This design was run with modified .lib files in place of the original ASAP7 PDK's. Gate delays, capacitances and power were changed (see the excerpt below), so these are not the results of the original ASAP7. The PDK's .lef, .gds and wire RC files are unchanged.

==> src/rtl/alu_pkg.sv <==
// Shared definitions for the LEGv8-subset control path: ALU op codes,
// opcode fields, sequencer states and instruction classes.
package alu_pkg;

   typedef enum logic [2:0] {
      ALU_ADD   = 3'b000,
      ALU_SUB   = 3'b001,
      ALU_AND   = 3'b010,
      ALU_ORR   = 3'b011,
      ALU_PASSB = 3'b100
   } alu_op_e;

   localparam int unsigned OPC_R_W  = 11;  // instr[31:21]
   localparam int unsigned OPC_CB_W = 8;   // instr[31:24]
   localparam int unsigned OPC_B_W  = 6;   // instr[31:26]

   localparam logic [OPC_R_W-1:0]  OPC_ADD  = 11'b10001011000;
   localparam logic [OPC_R_W-1:0]  OPC_SUB  = 11'b11001011000;
   localparam logic [OPC_R_W-1:0]  OPC_AND  = 11'b10001010000;
   localparam logic [OPC_R_W-1:0]  OPC_ORR  = 11'b10101010000;
   localparam logic [OPC_R_W-1:0]  OPC_LDUR = 11'b11111000010;
   localparam logic [OPC_R_W-1:0]  OPC_STUR = 11'b11111000000;
   localparam logic [OPC_CB_W-1:0] OPC_CBZ  = 8'b10110100;
   localparam logic [OPC_B_W-1:0]  OPC_B    = 6'b000101;

   typedef enum logic [2:0] {
      ST_IDLE,
      ST_DECODE,
      ST_EXEC,
      ST_MEM,
      ST_WB
   } state_e;

   typedef enum logic [2:0] {
      CLS_RTYPE,
      CLS_LDUR,
      CLS_STUR,
      CLS_CBZ,
      CLS_B,
      CLS_ILLEGAL
   } cls_e;

endpackage

==> src/rtl/alu_ctrl_decode.sv <==
// Combinational opcode classifier: top opcode bits -> instruction class and ALU op.
module alu_ctrl_decode
   import alu_pkg::*;
(
   input  logic [10:0] i_opc,
   output logic [2:0]  o_cls,
   output logic [2:0]  o_alu_op
);

   cls_e    w_cls;
   alu_op_e w_op;

   always_comb begin
      w_cls = CLS_ILLEGAL;
      w_op  = ALU_ADD;
      if (i_opc == OPC_ADD) begin
         w_cls = CLS_RTYPE;
         w_op  = ALU_ADD;
      end else if (i_opc == OPC_SUB) begin
         w_cls = CLS_RTYPE;
         w_op  = ALU_SUB;
      end else if (i_opc == OPC_AND) begin
         w_cls = CLS_RTYPE;
         w_op  = ALU_AND;
      end else if (i_opc == OPC_ORR) begin
         w_cls = CLS_RTYPE;
         w_op  = ALU_ORR;
      end else if (i_opc == OPC_LDUR) begin
         w_cls = CLS_LDUR;
      end else if (i_opc == OPC_STUR) begin
         w_cls = CLS_STUR;
      end else if (i_opc[10:3] == OPC_CBZ) begin
         w_cls = CLS_CBZ;
         w_op  = ALU_PASSB;
      end else if (i_opc[10:5] == OPC_B) begin
         w_cls = CLS_B;
      end
   end

   assign o_cls    = w_cls;
   assign o_alu_op = w_op;

endmodule

==> src/rtl/alu_ctrl_fsm.sv <==
// Multi-cycle LEGv8-subset control sequencer: accepts one instruction per
// handshake and steps DECODE/EXEC/MEM/WB, driving ALU, memory and PC strobes.
module alu_ctrl_fsm
   import alu_pkg::*;
#(
   parameter int unsigned MEM_LATENCY = 1,
   parameter int unsigned INSTR_W     = 32
) (
   input  logic               clk,
   input  logic               rst_n,
   input  logic               instr_valid,
   output logic               instr_ready,
   input  logic [INSTR_W-1:0] instr,
   input  logic               zero,
   output logic [2:0]         alu_op,
   output logic               alu_src,
   output logic               reg2_loc,
   output logic               reg_write,
   output logic               mem_to_reg,
   output logic               mem_read,
   output logic               mem_write,
   output logic               pc_write,
   output logic               pc_branch,
   output logic               illegal
);

   localparam logic [3:0] LP_CNT_INIT = 4'(MEM_LATENCY - 1);

   state_e             r_state, w_state_nxt;
   logic [INSTR_W-1:0] r_instr;
   logic [3:0]         r_cnt, w_cnt_nxt;
   logic [2:0]         w_cls_raw;
   logic [2:0]         w_alu_op;
   cls_e               w_cls;
   logic               w_is_ldur, w_is_stur;
   logic               w_unused_instr;

   alu_ctrl_decode u_decode (
      .i_opc    (r_instr[31:21]),
      .o_cls    (w_cls_raw),
      .o_alu_op (w_alu_op)
   );

   assign w_cls          = cls_e'(w_cls_raw);
   assign w_is_ldur      = (w_cls == CLS_LDUR);
   assign w_is_stur      = (w_cls == CLS_STUR);
   // Operand fields are consumed by the datapath, not by the sequencer.
   assign w_unused_instr = ^r_instr[20:0];

   always_ff @(posedge clk or negedge rst_n) begin
      if (!rst_n) begin
         r_state <= ST_IDLE;
         r_instr <= '0;
         r_cnt   <= '0;
      end else begin
         r_state <= w_state_nxt;
         r_cnt   <= w_cnt_nxt;
         if (r_state == ST_IDLE && instr_valid)
            r_instr <= instr;
      end
   end

   always_comb begin
      w_state_nxt = r_state;
      w_cnt_nxt   = r_cnt;
      instr_ready = 1'b0;
      alu_op      = ALU_ADD;
      alu_src     = 1'b0;
      reg2_loc    = 1'b0;
      reg_write   = 1'b0;
      mem_to_reg  = 1'b0;
      mem_read    = 1'b0;
      mem_write   = 1'b0;
      pc_write    = 1'b0;
      pc_branch   = 1'b0;
      illegal     = 1'b0;
      case (r_state)
         ST_IDLE: begin
            instr_ready = 1'b1;
            if (instr_valid)
               w_state_nxt = ST_DECODE;
         end
         ST_DECODE: begin
            case (w_cls)
               CLS_B: begin
                  pc_write    = 1'b1;
                  pc_branch   = 1'b1;
                  w_state_nxt = ST_IDLE;
               end
               CLS_ILLEGAL: begin
                  illegal     = 1'b1;
                  pc_write    = 1'b1;
                  w_state_nxt = ST_IDLE;
               end
               default: w_state_nxt = ST_EXEC;
            endcase
         end
         ST_EXEC: begin
            alu_op   = w_alu_op;
            alu_src  = w_is_ldur | w_is_stur;
            reg2_loc = w_is_stur | (w_cls == CLS_CBZ);
            case (w_cls)
               CLS_CBZ: begin
                  pc_write    = 1'b1;
                  pc_branch   = zero;
                  w_state_nxt = ST_IDLE;
               end
               CLS_LDUR, CLS_STUR: begin
                  w_cnt_nxt   = LP_CNT_INIT;
                  w_state_nxt = ST_MEM;
               end
               default: w_state_nxt = ST_WB;
            endcase
         end
         ST_MEM: begin
            // Address operands held so the memory sees a stable address.
            alu_op    = w_alu_op;
            alu_src   = 1'b1;
            reg2_loc  = w_is_stur;
            mem_read  = w_is_ldur;
            mem_write = w_is_stur;
            if (r_cnt == '0) begin
               if (w_is_ldur) begin
                  w_state_nxt = ST_WB;
               end else begin
                  pc_write    = 1'b1;
                  w_state_nxt = ST_IDLE;
               end
            end else begin
               w_cnt_nxt = r_cnt - 4'd1;
            end
         end
         ST_WB: begin
            alu_op      = w_alu_op;
            alu_src     = w_is_ldur;
            reg_write   = 1'b1;
            mem_to_reg  = w_is_ldur;
            pc_write    = 1'b1;
            w_state_nxt = ST_IDLE;
         end
         default: w_state_nxt = ST_IDLE;
      endcase
   end

endmodule

==> config.mk <==
export PLATFORM = asap7
export DESIGN_NAME = alu_ctrl_fsm
export DESIGN_NICKNAME = d
export VERILOG_FILES = /design/src/rtl/alu_pkg.sv /design/src/rtl/alu_ctrl_decode.sv /design/src/rtl/alu_ctrl_fsm.sv
export SDC_FILE = /design/constraint.sdc
export NUM_CORES = 1
export LEC_CHECK = 0
export BC_NLDM_LIB_FILES = /design/modified/asap7sc7p5t_AO_RVT_FF_nldm_211120.lib /design/modified/asap7sc7p5t_INVBUF_RVT_FF_nldm_220122.lib /design/modified/asap7sc7p5t_OA_RVT_FF_nldm_211120.lib /design/modified/asap7sc7p5t_SIMPLE_RVT_FF_nldm_211120.lib /design/modified/asap7sc7p5t_SEQ_RVT_FF_nldm_220123.lib
export BUFFER_PORTS_ARGS = -buffer_cell BUFx3_ASAP7_75t_R
export CAP_MARGIN = 20
export CORE_MARGIN = 2
export CORE_UTILIZATION = 50
export CORNER = BC
export CTS_CLUSTER_SIZE = 25
export DETAILED_ROUTE_END_ITERATION = 7
export PLACE_DENSITY = 0.8
export SLEW_MARGIN = 20
export SYNTH_ARGS = -nofsm -noshare
export SYNTH_HDL_FRONTEND = slang
export SYNTH_SLANG_ARGS = --single-unit
export TNS_END_PERCENT = 20
==> constraint.sdc <==
# times in ps, capacitances in fF
create_clock -name clk -period 280 [get_ports clk]
set_input_delay 0 -clock clk [delete_from_list [all_inputs] [get_ports clk]]
set_output_delay 0 -clock clk [all_outputs]
set_load 2 [all_outputs]
==> asap7_excerpts/config.mk <==
# Some lines of asap7/config.mk
# A value set with ?= is a default, which the design's own settings replace.
export DONT_USE_CELLS          = *x1p*_ASAP7* *xp*_ASAP7*
export DONT_USE_CELLS          += SDF* ICG*
export IO_PLACER_H             ?= M4
export IO_PLACER_V             ?= M5
export PLACE_DENSITY ?= 0.60
export MIN_ROUTING_LAYER       ?= M2
export MIN_CLK_ROUTING_LAYER   ?= M4
export MAX_ROUTING_LAYER       ?= M7
==> asap7_excerpts/tech.lef <==
# Some lines of asap7/lef/asap7_tech_1x_201209.lef
LAYER M2
  TYPE ROUTING ;
  DIRECTION HORIZONTAL ;
  WIDTH 0.018 ;
  PITCH 0.045 0.036 ;
END M2
LAYER M3
  TYPE ROUTING ;
  DIRECTION VERTICAL ;
  PITCH 0.036 ;
  WIDTH 0.018 ;
END M3
LAYER M4
  TYPE ROUTING ;
  DIRECTION HORIZONTAL ;
  PITCH 0.048 ;
  WIDTH 0.024 ;
END M4
LAYER M5
  TYPE ROUTING ;
  DIRECTION VERTICAL ;
  PITCH 0.048 ;
  WIDTH 0.024 ;
END M5
LAYER M6
  TYPE ROUTING ;
  DIRECTION HORIZONTAL ;
  PITCH 0.064 ;
  WIDTH 0.032 ;
END M6
LAYER M7
  TYPE ROUTING ;
  DIRECTION VERTICAL ;
  PITCH 0.064 ;
  WIDTH 0.032 ;
  TYPE ROUTING ;
  DIRECTION VERTICAL ;
END M7
# Some lines of asap7/lef/asap7sc7p5t_28_R_1x_220121a.lef
SITE asap7sc7p5t
  CLASS CORE ;
  SIZE 0.054 BY 0.270 ;
END asap7sc7p5t
==> asap7_excerpts/setRC.tcl <==
# Some lines of asap7/setRC.tcl
# Resistance in kohm and capacitance in fF, per um of wire. Final timing uses extracted values instead.
set_layer_rc -layer M2 -resistance 4.62311E-02 -capacitance 1.84542E-01
set_layer_rc -layer M3 -resistance 3.63251E-02 -capacitance 1.53955E-01
set_layer_rc -layer M4 -resistance 2.03083E-02 -capacitance 1.89434E-01
set_layer_rc -layer M5 -resistance 1.93005E-02 -capacitance 1.71593E-01
set_layer_rc -layer M6 -resistance 1.18619E-02 -capacitance 1.76146E-01
set_layer_rc -layer M7 -resistance 1.25311E-02 -capacitance 1.47030E-01
set_wire_rc -signal -resistance 3.23151E-02 -capacitance 1.73323E-01
set_wire_rc -clock -resistance 5.13971E-02 -capacitance 1.44549E-01
==> asap7_excerpts/modified/cells.lib <==
/* modified .lib (not the original values) */
/* Excerpt of the modified library that the flow read. Cells: for some kinds of gate, the type with
   the most total area after synthesis of run 1. It also covers part of the worst setup path after
   layout of run 1. Some of that path's arcs have their delay table, with only the index points near
   the path's slews and loads. The other tables are samples, cut to their first index points. All
   files have the units and conditions of the first. Other cells, attributes and tables are omitted.
   */
/* /design/modified/asap7sc7p5t_AO_RVT_FF_nldm_211120.lib (modified) */
library (asap7sc7p5t_AO_RVT_FF_nldm_211120) {
  delay_model : table_lookup;
  capacitive_load_unit (1,ff);
  leakage_power_unit : "1pW";
  time_unit : "1ps";
  voltage_unit : "1V";
  nom_voltage : 0.77;
  lu_table_template (delay_template_7x7_x1) {
    variable_1 : input_net_transition;
    variable_2 : total_output_net_capacitance;
  }
  power_lut_template (power_template_7x7_x1) {
    variable_1 : input_transition_time;
    variable_2 : total_output_net_capacitance;
  }
  cell (AO21x1_ASAP7_75t_R) {
    area : 0.08748;
    leakage_power () {
      value : 146.807;
    }
    pin (Y) {
      direction : output;
      function : "(A1 * A2) + (B)";
      timing () {
        related_pin : "A2";
        timing_sense : positive_unate;
        timing_type : combinational;
        cell_fall (delay_template_7x7_x1) {
          index_1 ("20, 40");
          index_2 ("0.72, 1.44");
          values ( \
            "23.2629, 26.1791", \
            "28.1565, 31.1563" \
          );
        }
      }
      internal_power () {
        related_pin : "B";
        when : "(!A1 * !A2)";
        rise_power (power_template_7x7_x1) {
          index_1 ("5, 10, 20");
          index_2 ("0.72, 1.44, 2.88");
          values ( \
            "0.164423, 0.172158, 0.178867", \
            "0.156528, 0.162893, 0.169836", \
            "0.151906, 0.157675, 0.165008" \
          );
        }
      }
    }
    pin (A1) {
      direction : input;
      capacitance : 0.489806;
    }
    pin (A2) {
      direction : input;
      capacitance : 0.500997;
    }
    pin (B) {
      direction : input;
      capacitance : 0.501226;
    }
  }
}
/* /design/modified/asap7sc7p5t_INVBUF_RVT_FF_nldm_220122.lib (modified) */
library (asap7sc7p5t_INVBUF_RVT_FF_nldm_211120) {
  lu_table_template (delay_template_7x7_x1) {
    variable_1 : input_net_transition;
    variable_2 : total_output_net_capacitance;
  }
  cell (BUFx2_ASAP7_75t_R) {
    area : 0.0729;
    leakage_power () {
      value : 193.962;
    }
    pin (Y) {
      direction : output;
      function : "A";
    }
    pin (A) {
      direction : input;
      capacitance : 0.634746;
    }
  }
  cell (BUFx3_ASAP7_75t_R) {
    area : 0.08748;
    pin (Y) {
      direction : output;
      function : "A";
      timing () {
        related_pin : "A";
        timing_sense : positive_unate;
        timing_type : combinational;
        cell_fall (delay_template_7x7_x1) {
          index_1 ("5, 10, 20");
          index_2 ("1.44, 2.88");
          values ( \
            "12.0535, 13.6478", \
            "13.6513, 15.2468", \
            "16.7048, 18.2965" \
          );
        }
      }
    }
    pin (A) {
      direction : input;
      capacitance : 0.762864;
    }
  }
  cell (INVx1_ASAP7_75t_R) {
    area : 0.04374;
    leakage_power () {
      value : 90.0207;
    }
    pin (Y) {
      direction : output;
      function : "!A";
      timing () {
        related_pin : "A";
        timing_sense : negative_unate;
        timing_type : combinational;
        cell_rise (delay_template_7x7_x1) {
          index_1 ("5, 10");
          index_2 ("0.72, 1.44");
          values ( \
            "6.58952, 9.09509", \
            "8.46473, 11.2287" \
          );
        }
      }
    }
    pin (A) {
      direction : input;
      capacitance : 0.540136;
    }
  }
}
/* /design/modified/asap7sc7p5t_OA_RVT_FF_nldm_211120.lib (modified) */
library (asap7sc7p5t_OA_RVT_FF_nldm_211120) {
  lu_table_template (delay_template_7x7_x1) {
    variable_1 : input_net_transition;
    variable_2 : total_output_net_capacitance;
  }
  cell (OA21x2_ASAP7_75t_R) {
    area : 0.10206;
    leakage_power () {
      value : 286.511;
    }
    pin (Y) {
      direction : output;
      function : "(A1 * B) + (A2 * B)";
      timing () {
        related_pin : "A1";
        timing_sense : positive_unate;
        timing_type : combinational;
        cell_rise (delay_template_7x7_x1) {
          index_1 ("5, 10, 20");
          index_2 ("1.44, 2.88, 5.76");
          values ( \
            "21.6187, 25.1166, 31.1082", \
            "23.6388, 27.1375, 33.1244", \
            "27.5118, 30.9745, 36.9492" \
          );
        }
      }
    }
    pin (A1) {
      direction : input;
      capacitance : 0.500869;
    }
    pin (A2) {
      direction : input;
      capacitance : 0.525277;
    }
    pin (B) {
      direction : input;
      capacitance : 0.51542;
    }
  }
}
/* /design/modified/asap7sc7p5t_SIMPLE_RVT_FF_nldm_211120.lib (modified) */
library (asap7sc7p5t_SIMPLE_RVT_FF_nldm_250407) {
  lu_table_template (delay_template_7x7) {
    variable_1 : input_net_transition;
    variable_2 : total_output_net_capacitance;
  }
  power_lut_template (power_template_7x7) {
    variable_1 : input_transition_time;
    variable_2 : total_output_net_capacitance;
  }
  cell (AND3x1_ASAP7_75t_R) {
    area : 0.08748;
    cell_leakage_power : 179.261;
    leakage_power () {
      value : 179.261;
    }
    pin (Y) {
      direction : output;
      function : "(A * B * C)";
      internal_power () {
        related_pin : "C";
        rise_power (power_template_7x7) {
          index_1 ("5, 10, 20");
          index_2 ("0.72, 1.44");
          values ( \
            "0.517839, 0.531901", \
            "0.502569, 0.51648", \
            "0.488402, 0.497503" \
          );
        }
      }
    }
    pin (A) {
      direction : input;
      capacitance : 0.679455;
    }
    pin (B) {
      direction : input;
      capacitance : 0.636945;
    }
    pin (C) {
      direction : input;
      capacitance : 0.671234;
    }
  }
  cell (AND5x1_ASAP7_75t_R) {
    area : 0.11664;
    pin (Y) {
      direction : output;
      function : "(A * B * C * D * E)";
      timing () {
        related_pin : "D";
        timing_sense : positive_unate;
        timing_type : combinational;
        cell_fall (delay_template_7x7) {
          index_1 ("5, 10, 20");
          index_2 ("5.76, 11.52");
          values ( \
            "39.2301, 57.9073", \
            "41.5891, 60.2778", \
            "46.2621, 64.9364" \
          );
        }
      }
    }
    pin (A) {
      direction : input;
      capacitance : 0.588412;
    }
    pin (B) {
      direction : input;
      capacitance : 0.541881;
    }
    pin (C) {
      direction : input;
      capacitance : 0.540411;
    }
    pin (D) {
      direction : input;
      capacitance : 0.540076;
    }
    pin (E) {
      direction : input;
      capacitance : 0.582821;
    }
  }
  cell (NAND2x1_ASAP7_75t_R) {
    area : 0.08748;
    cell_leakage_power : 175.985;
    leakage_power () {
      value : 175.985;
    }
    pin (Y) {
      direction : output;
      function : "(!A) + (!B)";
      timing () {
        related_pin : "A";
        timing_sense : negative_unate;
        timing_type : combinational;
        cell_rise (delay_template_7x7) {
          index_1 ("5, 10");
          index_2 ("0.72, 1.44, 2.88");
          values ( \
            "10.5467, 13.2698, 18.563", \
            "12.7758, 15.5152, 20.8444" \
          );
        }
      }
    }
    pin (A) {
      direction : input;
      capacitance : 0.830815;
    }
    pin (B) {
      direction : input;
      capacitance : 0.832023;
    }
  }
  cell (NOR2x1_ASAP7_75t_R) {
    area : 0.08748;
    cell_leakage_power : 71.103;
    leakage_power () {
      value : 71.103;
    }
    pin (Y) {
      direction : output;
      function : "(!A * !B)";
      timing () {
        related_pin : "A";
        timing_sense : negative_unate;
        timing_type : combinational;
        cell_rise (delay_template_7x7) {
          index_1 ("5, 10");
          index_2 ("0.72, 1.44");
          values ( \
            "6.17799, 7.89804", \
            "7.28769, 9.06264" \
          );
        }
      }
    }
    pin (A) {
      direction : input;
      capacitance : 1.25286;
    }
    pin (B) {
      direction : input;
      capacitance : 1.26982;
    }
  }
  cell (OR4x1_ASAP7_75t_R) {
    area : 0.10206;
    cell_leakage_power : 116.093;
    leakage_power () {
      value : 116.093;
    }
    pin (Y) {
      direction : output;
      function : "(A) + (B) + (C) + (D)";
      timing () {
        related_pin : "B";
        timing_sense : positive_unate;
        timing_type : combinational;
        cell_fall (delay_template_7x7) {
          index_1 ("5, 10");
          index_2 ("1.44, 2.88, 5.76, 11.52");
          values ( \
            "39.9309, 46.9836, 58.8575, 80.0402", \
            "41.3419, 48.3935, 60.2734, 81.4518" \
          );
        }
      }
    }
    pin (A) {
      direction : input;
      capacitance : 0.683207;
    }
    pin (B) {
      direction : input;
      capacitance : 0.638191;
    }
    pin (C) {
      direction : input;
      capacitance : 0.636827;
    }
    pin (D) {
      direction : input;
      capacitance : 0.655661;
    }
  }
  cell (TIEHIx1_ASAP7_75t_R) {
    area : 0.04374;
    cell_leakage_power : 2.17941;
    leakage_power () {
      value : 2.17941;
    }
    pin (H) {
      direction : output;
      function : "1";
    }
  }
}
/* /design/modified/asap7sc7p5t_SEQ_RVT_FF_nldm_220123.lib (modified) */
library (asap7sc7p5t_SEQ_RVT_FF_nldm_220123) {
  lu_table_template (delay_template_7x7) {
    variable_1 : input_net_transition;
    variable_2 : total_output_net_capacitance;
  }
  power_lut_template (passive_power_template_7x1) {
    variable_1 : input_transition_time;
  }
  cell (DFFASRHQNx1_ASAP7_75t_R) {
    area : 0.37908;
    leakage_power () {
      value : 442.357;
    }
    pin (QN) {
      direction : output;
      function : "IQN";
      timing () {
        related_pin : "CLK";
        timing_sense : non_unate;
        timing_type : rising_edge;
        cell_fall (delay_template_7x7) {
          index_1 ("10, 20");
          index_2 ("0.72, 1.44, 2.88");
          values ( \
            "43.3822, 47.8548, 55.0557", \
            "46.5768, 51.0422, 58.253" \
          );
        }
      }
    }
    pin (CLK) {
      direction : input;
      capacitance : 0.402522;
      internal_power () {
        when : "(!D * !RESETN * !SETN * !QN)";
        rise_power (passive_power_template_7x1) {
          index_1 ("5, 10, 20");
          values ( \
            "0.411435, 0.405482, 0.399716" \
          );
        }
      }
    }
    pin (D) {
      direction : input;
      capacitance : 0.498743;
    }
    pin (RESETN) {
      direction : input;
      capacitance : 0.642327;
    }
    pin (SETN) {
      direction : input;
      capacitance : 0.931568;
    }
    ff (IQN,IQNN) {
      clear : "!SETN";
      clocked_on : "CLK";
      next_state : "!D";
      preset : "!RESETN";
    }
  }
}
The following results are with the modified .lib, not the original.
# [Cells and area after synthesis of run 1, for the excerpt's cell types]
[synth_cells_by_type] cell="DFFASRHQNx1" n=18 total_area_um2=6.823
[synth_cells_by_type] cell="AO21x1" n=22 total_area_um2=1.925
[synth_cells_by_type] cell="AND3x1" n=20 total_area_um2=1.750
[synth_cells_by_type] cell="NAND2x1" n=8 total_area_um2=0.700
[synth_cells_by_type] cell="INVx1" n=13 total_area_um2=0.569
[synth_cells_by_type] cell="NOR2x1" n=6 total_area_um2=0.525
[synth_cells_by_type] cell="OA21x2" n=3 total_area_um2=0.306
[synth_cells_by_type] cell="OR4x1" n=3 total_area_um2=0.306
[synth_cells_by_type] cell="AND5x1" n=2 total_area_um2=0.233
[synth_cells_by_type] cell="BUFx2" n=3 total_area_um2=0.219
[synth_cells_by_type] cell="TIEHIx1" n=1 total_area_um2=0.044
[synth_cells_by_type] cell="other types (17)" n=34 total_area_um2=3.937
[synth_cells_by_type] cell="all cells" n=133 total_area_um2=17.336

# [Slew, load and delay along the final worst setup path of run 1]
# Loads are pin plus wire capacitance. Wire resistance can move a delay away from a plain table lookup.
[layout_path_start] path_type="register to output" launch_clk_at_ps=31.6
[layout_arcs] cell="DFFASRHQNx1" pins="CLK->QN" edge_in_out="rise->fall" wire_delay_in_ps=0.0 in_slew_ps=19.5 load_cap_fF=1.71 cell_delay_ps=52.2 t_out_ps=83.8
[layout_arcs] cell="OR2x2" pins="B->Y" edge_in_out="fall->fall" wire_delay_in_ps=0.1 in_slew_ps=23.6 load_cap_fF=0.73 cell_delay_ps=30.6 t_out_ps=114.5
[layout_arcs] cell="OR4x1" pins="B->Y" edge_in_out="fall->fall" wire_delay_in_ps=0.0 in_slew_ps=9.7 load_cap_fF=2.91 cell_delay_ps=48.3 t_out_ps=162.8
[layout_arcs] cell="AO21x1" pins="A2->Y" edge_in_out="fall->fall" wire_delay_in_ps=0.4 in_slew_ps=32.4 load_cap_fF=1.18 cell_delay_ps=28.1 t_out_ps=191.3
[layout_arcs] cell="AND5x1" pins="D->Y" edge_in_out="fall->fall" wire_delay_in_ps=0.1 in_slew_ps=13.1 load_cap_fF=2.52 cell_delay_ps=32.4 t_out_ps=223.8
[layout_arcs] cell="OR3x2" pins="A->Y" edge_in_out="fall->fall" wire_delay_in_ps=0.3 in_slew_ps=22.0 load_cap_fF=0.78 cell_delay_ps=39.0 t_out_ps=263.1
[layout_arcs] cell="BUFx3" pins="A->Y" edge_in_out="fall->fall" wire_delay_in_ps=0.0 in_slew_ps=12.4 load_cap_fF=2.24 cell_delay_ps=15.2 t_out_ps=278.3
[layout_capture] t_arrival_ps=278.6 required_ps=280.0 path_slack_ps=1.4

The following results are with the modified .lib, not the original.
==> results of run 1 <==
## metrics by stage
stage | utilization (%) | setup WS (ps) | total power (µW)
6_report | 73.3 | 1.44 | 285
3_3_place_gp | 65.1 | 31.3 | 188
5_1_grt | 73.3 | -4.43 | 291
4_1_cts | 73.0 | 2.44 | 282
2_1_floorplan | - | 46.7 | 169
3_5_place_dp | 65.1 | 28.2 | 189
## cells by family (layout without fill, tap and decap cells)
group                  Yosys count  after routing  synth area share (%)
other                            1             18                 0.252
buffers and inverters           18             79                  6.06
AO/OA/AOI/OAI                   33             33                  18.9
flip-flops                      18             18                  39.4
AND/OR/NAND/NOR                 63             63                  35.4
## flip-flops by register name, summed over array words and instances (netlist names)
signal,count
r_cnt,4
r_instr,11
r_state,3
## path summary, 6_finish.rpt
| path | to | slack, ps | cells after the start |
|---|---|---|---|
| worst min-delay path | r_cnt[3] | -0.5 | 4 |
| worst min register to register | r_cnt[3] | 46 | 1 |
| worst max-delay path | pc_write | 1 | 6 |
| worst max register to register | r_cnt[2] | 43 | 5 |
| min in group clk | r_instr[30] | 4 | 4 |
| max in group asynchronous | r_instr[30] | 265 | 4 |
## where the power goes
group	switching, µW	total, µW	internal, µW
sequential	8.61	107	98.7
clock	26.3	72.0	45.7
combinational	39.1	105	66.0
total	74.0	285	210
## cell type report
class / instances / area (µm²) / area share, %
Tap cell: 42 / 1.22 / 5.05
Multi-Input combinational cell: 96 / 9.45 / 39.0
Tie cell: 18 / 0.787 / 3.25
Sequential cell: 18 / 6.82 / 28.1
Clock buffer: 4 / 0.335 / 1.38
Inverter: 13 / 0.569 / 2.35
Timing Repair Buffer: 62 / 5.06 / 20.9
## cell usage in the layout (no fill, tap or decap)
| master | count |
|---|---|
| AND2x2 | 4 |
| AND3x1 | 18 |
| AND3x2 | 2 |
| AND3x4 | 1 |
| AND4x1 | 8 |
| AND5x1 | 2 |
| AO21x1 | 22 |
| AO22x1 | 2 |
| AOI211x1 | 1 |
| AOI21x1 | 1 |
| BUFx2 | 28 |
| BUFx3 | 37 |
| BUFx5 | 1 |
| DFFASRHQNx1 | 18 |
| INVx1 | 13 |
| NAND2x1 | 8 |
| NAND3x1 | 2 |
| NOR2x1 | 6 |
| NOR3x1 | 1 |
| OA211x2 | 2 |
| OA21x2 | 3 |
| OAI21x1 | 1 |
| OAI22x1 | 1 |
| OR2x2 | 2 |
| OR3x1 | 3 |
| OR3x2 | 1 |
| OR4x1 | 3 |
| OR5x1 | 2 |
| TIEHIx1 | 18 |
## worst min-delay path, delay by kind of cell
family	cells	cell delay (ps)
buf+inv	4	58
## timing repair
item | in CTS | in global routing
pin swaps | 1 | 3
setup buffers | 5 | 1
gates cloned | 0 | 0
hold buffers | 25 | 0
endpoints found under the hold margin | 29 | 0
gates resized for setup | 1 | 1
endpoints found under the setup margin | 3 | 3
## layer usage
layer	vias to the layer above	track usage (%)	routed length, µm	part of all wire, %
M7	-	0	0	0
M1	618	-	-	-
M2	781	11.6	161	39
M5	0	1.63	10	2.4
M4	8	1.27	41	10
M3	106	10.2	197	48
M6	0	0	0	0
==> out/results.ini, run 1 <==
[synthesis]
yosysTopAreaCell = DFFASRHQNx1
ys.flop_type = DFFASRHQNx1
yosys.area.top_type_share_pct = 39.4
synth.area.top_cells = DFFASRHQNx1, AO21x1, AND3x1
netlist_instances = 133
synthArstFlopShare_pct = 100
yosysWarnings = 1
synth.most_common_cell = AO21x1
synth-seq-cells = 18
syn_area_per_cell_um2 = 0.130
post_synth_num_cell_types = 28
synthTopCellsByCount = AO21x1, AND3x1, DFFASRHQNx1
seq_area_frac_synth_pct = 39.4
syn_area_um2 = 17.3

[critical_path]
end_kind = output port
crit_required_ps = 280
cp.buffers_inverters = 1
cp_max_fo = 4
path_delay_family = simple AND/OR/NAND/NOR gates
critPathMaxStageDelay_ps = 52
cp_slowest_cell = DFFASRHQNx1
r2r-start = r_state[2]
cp_cell_sequence = OR2x2, OR4x1, AO21x1, AND5x1, OR3x2, BUFx3
arrival_ps = 279
cp-startpoint = r_instr[31]
start_kind = register
crit_type = reg2out

[die]
die_h_um = 9.89
die_w_um = 9.89
coreArea_um2 = 33.1
num_rows = 21
dieArea_um2 = 97.8
start_util_pct = 52.4
ios = 49

[route]
ant_nets = 0
routed_via_density = 5.98
initialDrtViolationCount = 17
route.detailed.drc = 0
vias = 1513
wire_per_inst_um = 1.62
first_pass_iters = 2
drt-total-wl_um = 410

[cts]
clock-sinks = 18
cts_made_buffers = 3
cts.clk_slew.worst_paths_ps = 20
clk_latency_ps = 32
cts_tree = built
clock-root-buffer = BUFx2
cts.path.max_buffers = 2
htree_levels = 1

[final_layout]
layout.cells.non_filler = 253
drive_above_1_share_pct = 38.4
antennaDiodeCount = 0
fill_cells = 192
nets = 248
fin_area_um2 = 24.2
syn_to_final_growth_pct = 39.9

[flow_run]
cap_viol_max_count = 0

[placed_design]
hpwl_um = 310
place_congestion = 0.485
placed_cells = 218
placed_cell_area_um2 = 21.5
port_buffers = 27

[outcome]
status = finished with violations
violations = negative hold slack

[sta]
finalCritPeriodShare_pct = 99.5
skew_ps = 2.04
relSlewSlack_pct = 83.5
setup_violations = 0
final_max_slew_viol_count = 0
period_needed_ps = 279
rsz0062_at_grt = yes
hold_viol = 2
max_freq_mhz = 3590
tightestPinTransition_ps = 52.9
holdWs_ps = -0.483
tns_ps = 0

[grt]
grt_pass1_vias = 1437
grt_max_degree = 19
track_usage_pct = 5.09
grt_pass1_wl_um = 668
gr-total-overflow = 0

[pwr]
power.density_nw_per_um2 = 11700
power.leakage_uw = 0.0298
vdd_drop_max_mv = 5.17

[min_path]
hp-class = in2async

(Power assumes the default switching activity.)
==> run 2, diff against run 1 <==
Settings changed: HOLD_SLACK_MARGIN set to 5.0, MAX_ROUTING_LAYER set to M5.
The following results are with the modified .lib, not the original.
==> out/results.ini, run 2 (synthesized netlist as in run 1, its figures left out) <==
[route]
vias = 1574  ; +4.0%
route.detailed.drc = 0  ; unchanged
wire_per_inst_um = 1.59  ; -1.6%
wl_m2_um = 158  ; -1.9%
routed_via_density = 5.96  ; -0.30%
dr_wl_m4_um = 46  ; +12%
initialDrtViolationCount = 26  ; +9
ant_nets = 0  ; unchanged
first_pass_iters = 6  ; +4
drt-total-wl_um = 421  ; +2.7%
wl_m3_um = 206  ; +4.6%

[grt]
use_m4_pct = 1.56  ; +0.29 points
grt_max_degree = 19  ; unchanged
grt_pass1_wl_um = 681  ; +1.9%
grt.busiest_layer = M2
track_usage_pct = 6.85  ; +1.8 points
grt.m2_usage_pct = 11.3  ; -0.29 points
grt_pass1_vias = 1513  ; +5.3%
grtUsagem3_pct = 11.0  ; +0.75 points
gr-total-overflow = 0  ; unchanged

[final_layout]
antennaDiodeCount = 0  ; unchanged
drive_above_1_share_pct = 41.4  ; +3.1 points
nets = 259  ; +4.4%
top_register = r_instr
syn_to_final_growth_pct = 44.4
multi_input_area_um2 = 9.45  ; unchanged
fill_cells = 192  ; unchanged
layout.cells.non_filler = 264  ; +4.3%
largest_reg_flops = 11  ; unchanged
layout_commonest_cell = BUFx2
layout_common_cells = BUFx2, BUFx3, AO21x1
regArea_um2 = 6.82  ; unchanged
reg_top3 = r_instr (11), r_cnt (4), r_state (3)

[cts]
clock-sinks = 18  ; unchanged
clk_latency_ps = 32  ; about the same
cts.clk_slew.worst_paths_ps = 20  ; about the same
htree_levels = 1  ; unchanged
clock-root-buffer = BUFx2
cts_tree = built
cts.path.max_buffers = 2  ; unchanged
cts_made_buffers = 3  ; unchanged

[pwr]
seqPwrFrac_pct = 36.9  ; -0.8 points
swShare_pct = 25.7  ; -0.35 points
vdd_drop_max_mv = 5.17  ; +0.17%
p_switching_uw = 74.9  ; +1.1%
power.leakage_uw = 0.0308  ; +3.3%
power.internal_uw = 217  ; +3.0%
power.density_nw_per_um2 = 11600  ; -0.75%
pwr-share-clk_pct = 24.5  ; -0.8 points
comb_power_share_pct = 38.6  ; +1.6 points

[critical_path]
start_kind = register
end_kind = output port
cp.buffers_inverters = 1  ; unchanged
critPathMaxStageDelay_ps = 52  ; about the same
crit_type = reg2out
cp_cell_sequence = OR2x2, OR4x1, AO21x1, AND5x1, OR3x2, BUFx3
path_delay_family = simple AND/OR/NAND/NOR gates
arrival_ps = 279  ; about the same
crit_required_ps = 280  ; about the same
cp_slowest_cell = DFFASRHQNx1
cp_max_fo = 4  ; unchanged

[die]
die_h_um = 9.89  ; unchanged
die_w_um = 9.89  ; unchanged
coreArea_um2 = 33.1  ; unchanged
dieArea_um2 = 97.8  ; unchanged
ios = 49  ; unchanged
start_util_pct = 52.4  ; unchanged
num_rows = 21  ; unchanged

[sta]
tns_ps = 0  ; unchanged
rsz0062_at_grt = yes
period_needed_ps = 279  ; +0.0221 ps
relSlewSlack_pct = 84.3  ; +0.81 points
max_freq_mhz = 3590  ; about the same
skew_ps = 2.12  ; +0.0819 ps
finalCritPeriodShare_pct = 99.5  ; about the same
setup_violations = 0  ; unchanged
final_max_slew_viol_count = 0  ; unchanged
hold_viol = 0  ; -2
tightestPinTransition_ps = 50.3  ; -2.60 ps
fin_ws_ps = 1.42  ; -0.0221 ps

[min_path]
hp-class = in2reg

[placed_design]
placed_cells = 218  ; unchanged
dpl_worst_slack_ps = 28.2  ; -0.0328 ps
hpwl_um = 310  ; unchanged
place_congestion = 0.536  ; +10%
port_buffers = 27  ; unchanged

[flow_run]
cap_viol_max_count = 0  ; unchanged

[outcome]
status = finished, final reports clean

run 2: changes by cell type in the layout (fill, tap and decap cells not counted):
cell and change:
BUFx2 +12, BUFx3 -1
run 2: tightest hold or removal path: stages:
cell    delay (ps)
BUFx3           13
AND3x1          16
BUFx2           13
AO21x1          15
run 2: repair_timing:
action,CTS,global route
hold endpoints to repair,29,0
resized for setup,1,1
endpoints found under the setup margin,3,3
pin swaps,1,4
hold buffers,37,0
setup buffers,5,0
run 2: power groups by stage:
stage	sequential, µW	combinational [µW]	clock, µW
6_report	108	112	71.5
5_1_grt	108	116	74.6
4_1_cts	107	111	72.2
3_5_place_dp	113	76.7	0
3_3_place_gp	112	75.6	0
2_1_floorplan	110	59.0	0
run 2: path summary, 6_finish.rpt:
path,slack [ps],endpoint,startpoint,depth (start not counted)
min in group asynchronous,11,r_cnt[3],rst_n,5
hold reg to reg,46,r_cnt[3],r_cnt[3],1
setup reg to reg,43,r_state[2],r_instr[24],6
max in group asynchronous,254,r_instr[21],rst_n,5
setup / recovery,1,pc_write,r_instr[31],6
hold / removal,10,r_instr[25],instr_valid,4
run 2: area by class of cell:
| type | instances | share of cell area (%) |
|---|---|---|
| Clock buffer | 4 | 1.34 |
| Inverter | 13 | 2.27 |
| Multi-Input combinational cell | 96 | 37.7 |
| Sequential cell | 18 | 27.3 |
| Tap cell | 42 | 4.89 |
| Tie cell | 18 | 3.15 |
| Timing Repair Buffer | 73 | 23.4 |
run 2: stage by stage:
step / hold slack, ps / total power (µW) / cell area, µm² / utilization (%)
final: 10.2 / 292 / 25.0 / 75.7
after global placement: 1.54 / 188 / 21.5 / 65.1
after detailed placement: 1.21 / 189 / 21.5 / 65.1
after global routing: 9.41 / 299 / 25.0 / 75.7
after CTS: 8.81 / 291 / 25.0 / 75.7
after floorplan: -19.3 / 169 / 18.1 / -
run 2: per-layer routing:
metal | share of wire [%] | vias up
M7 | 0 | -
M6 | 0 | 0
M5 | 2.4 | 0
M4 | 11 | 16
M3 | 49 | 106
M2 | 38 | 812
M1 | - | 640
==> run 3, diff against run 2 <==
Settings changed: CORE_MARGIN 2 to 1, CORE_UTILIZATION 50 to 51, PLACE_DENSITY 0.8 to 0.81, SLEW_MARGIN 20 to 40, SYNTH_HIERARCHICAL set to 1, SYNTH_MINIMUM_KEEP_SIZE set to 0.
The following results are with the modified .lib, not the original.
==> out/results.ini, run 3 <==
[outcome]
status = finished with violations
violations = negative setup slack

[sta]
skew_ps = 2.04  ; -0.0849 ps
fin_ws_ps = -34.5  ; -35.9 ps
max_freq_mhz = 3180  ; -11%
final_max_slew_viol_count = 0  ; unchanged
setup_violations = 11  ; +11
tightestPinTransition_ps = 70.3  ; +20.1 ps
relSlewSlack_pct = 78.0  ; -6.3 points
tns_ps = -142  ; -142 ps
hold_viol = 0  ; unchanged
period_needed_ps = 314  ; +35.9 ps
finalCritPeriodShare_pct = 112  ; +13 points
rsz0062_at_grt = yes

[flow_run]
cap_viol_max_count = 0  ; unchanged

[die]
start_util_pct = 51.9  ; -0.50 points
ios = 49  ; unchanged
die_w_um = 8.02  ; -19%
num_rows = 22  ; +4.8%
coreArea_um2 = 35.6  ; +7.7%
die_h_um = 8.02  ; -19%
dieArea_um2 = 64.3  ; -34%

[route]
routed_via_density = 6.00  ; +0.64%
route.detailed.drc = 0  ; unchanged
ant_nets = 0  ; unchanged
vias = 1740  ; +11%
first_pass_iters = 3  ; -3
wire_per_inst_um = 1.44  ; -9.4%
drt-total-wl_um = 419  ; -0.48%
initialDrtViolationCount = 21  ; -19%

[cts]
clk_latency_ps = 32  ; about the same
cts_made_buffers = 3  ; unchanged
cts_tree = built
clock-sinks = 18  ; unchanged
cts.path.max_buffers = 2  ; unchanged
clock-root-buffer = BUFx2
htree_levels = 1  ; unchanged
cts.clk_slew.worst_paths_ps = 19  ; about the same

[grt]
grt_max_degree = 19  ; unchanged
gr-total-overflow = 0  ; unchanged
track_usage_pct = 10.5  ; +3.6 points
grt_pass1_wl_um = 684  ; +0.44%
grt_pass1_vias = 1651  ; +9.1%

[critical_path]
critPathMaxStageDelay_ps = 49  ; -3 ps
cp_cell_sequence = INVx2, INVx3, AND5x2, AO32x1, AOI21x1, INVx2, OR3x1, AND3x1, OR4x1, BUFx3
crit_required_ps = 280  ; about the same
start_kind = register
crit_cells = 10  ; +4
crit_type = reg2out
reg2reg_depth = 9  ; +3
cp_slowest_cell = DFFASRHQNx1
cp_max_fo = 3  ; -1
cp_common_cell = INVx2
path_delay_family = simple AND/OR/NAND/NOR gates
end_kind = output port
arrival_ps = 314  ; +36 ps
cp.buffers_inverters = 4  ; +3

[synthesis]
yosysTopAreaCell = DFFASRHQNx1
synth.most_common_cell = INVx1
synthArstFlopShare_pct = 100  ; unchanged
netlist_instances = 154  ; +16%
yosysWarnings = 33  ; +32
seq_area_frac_synth_pct = 36.9  ; -2.5 points
ys.flop_type = DFFASRHQNx1
synthTopCellsByCount = INVx1, AND3x1, DFFASRHQNx1
syn_area_um2 = 18.5  ; +6.6%
synth.area.top_cells = DFFASRHQNx1, AND3x1, AO21x1
yosys.area.top_type_share_pct = 36.9  ; -2.5 points
post_synth_num_cell_types = 33  ; +18%
synth-seq-cells = 18  ; unchanged
syn_area_per_cell_um2 = 0.120  ; -7.9%

[placed_design]
place_congestion = 0.539  ; +0.41%
port_buffers = 27  ; unchanged
dpl_worst_slack_ps = 0.271  ; -27.9 ps
placed_cell_area_um2 = 23.4  ; +8.5%
hpwl_um = 286  ; -7.6%

[min_path]
hp-class = in2async

[final_layout]
multi_input_area_um2 = 9.45  ; unchanged
layout_common_cells = BUFx3, BUFx2, AND3x1
drive_above_1_share_pct = 52.8  ; +11 points
nets = 283  ; +9.3%
antennaDiodeCount = 0  ; unchanged
reg_top3 = r_instr (11), r_cnt (4), r_state (3)
fill_cells = 183  ; -4.7%
regArea_um2 = 6.82  ; unchanged
fin_util_pct = 75.7  ; about the same
layout_commonest_cell = BUFx3
syn_to_final_growth_pct = 45.8
top_register = r_instr
fin_area_um2 = 27.0  ; +7.7%
largest_reg_flops = 11  ; unchanged

[pwr]
total_power_uw = 294  ; +0.84%
power.density_nw_per_um2 = 10900  ; -6.4%
power.leakage_uw = 0.0379  ; +23%
vdd_drop_max_mv = 4.22  ; -18%

## run 3: cell types whose count changed after synthesis, moves of 4 or more
cell,before,now
AND2x2,4,9
AO21x1,22,15
NAND2x1,8,2
INVx1,13,29
AND3x1,20,26
NOR2x1,6,2
## run 3: final cells by class
class                   instances  share of cell area [%]
multi-input cells              92                    35.0
flip-flops and latches         18                    25.3
repair buffers                 79                    24.0
inverters                      35                    6.76
well taps                      44                    4.76
tie cells                      18                    2.92
clock buffers                   4                    1.24
## run 3: where the power goes
group          total [µW]  switching, µW  internal, µW
Sequential            102           4.23          97.8
Combinational         120           43.9          75.9
Clock                72.2           26.5          45.7
Total                 294           74.6           219
## run 3: kinds of logic (layout without fill, tap and decap cells)
| kind of cell | Yosys count | in the layout | synth area share, % |
|---|---|---|---|
| and+or+nand+nor | 60 | 60 | 31.9 |
| buffers and inverters | 43 | 118 | 12.4 |
| AOI/OAI and AO/OA | 30 | 30 | 16.8 |
| DFF | 18 | 18 | 36.9 |
| xor gates and xnor gates | 2 | 2 | 1.81 |
| other | 1 | 18 | 0.237 |
## run 3: path summary, 6_finish.rpt
| path | start | slack [ps] | endpoint |
|---|---|---|---|
| setup / recovery | r_instr[26] | -34 | pc_write |
| hold / removal | rst_n | 13 | r_instr[24] |
| setup reg to reg | r_instr[26] | -8 | r_cnt[2] |
| hold reg to reg | r_cnt[3] | 50 | r_cnt[3] |
| max in group asynchronous | rst_n | 252 | r_cnt[2] |
| min in group clk | instr_valid | 16 | r_instr[28] |
## run 3: timing repair
action                                  in CTS  in global routing
gates resized for setup                      2                  6
hold endpoints to repair                    29                  0
endpoints found under the setup margin       8                 12
setup buffers                                2                  3
hold buffers                                35                  0
pin swaps                                    7                  5
## run 3: routing by layer
layer / GRT usage [%] / part of all wire, % / routed length (µm)
M2: 16.7 / 36 / 152
M6: - / 0 / 0
M5: 2.64 / 2.9 / 12
M7: - / 0 / 0
M3: 17.4 / 53 / 220
M4: 2.33 / 7.9 / 33
## run 3: worst reg2reg max path, delay by kind of cell, from the launching register on
| kind | cells | stage delay [ps] |
|---|---|---|
| AO/OA/AOI/OAI | 4 | 104 |
| AND/OR/NAND/NOR | 2 | 87 |
| flip-flops | 1 | 49 |
| buffers and inverters | 2 | 22 |
| XOR/XNOR | 1 | 21 |
## run 3: metrics by stage
step	instances	hold slack, ps
floorplan	171	-19.3
global placement	246	1.31
detailed placement	246	1.17
CTS	287	10.8
global route	290	12.5
finish	290	12.7
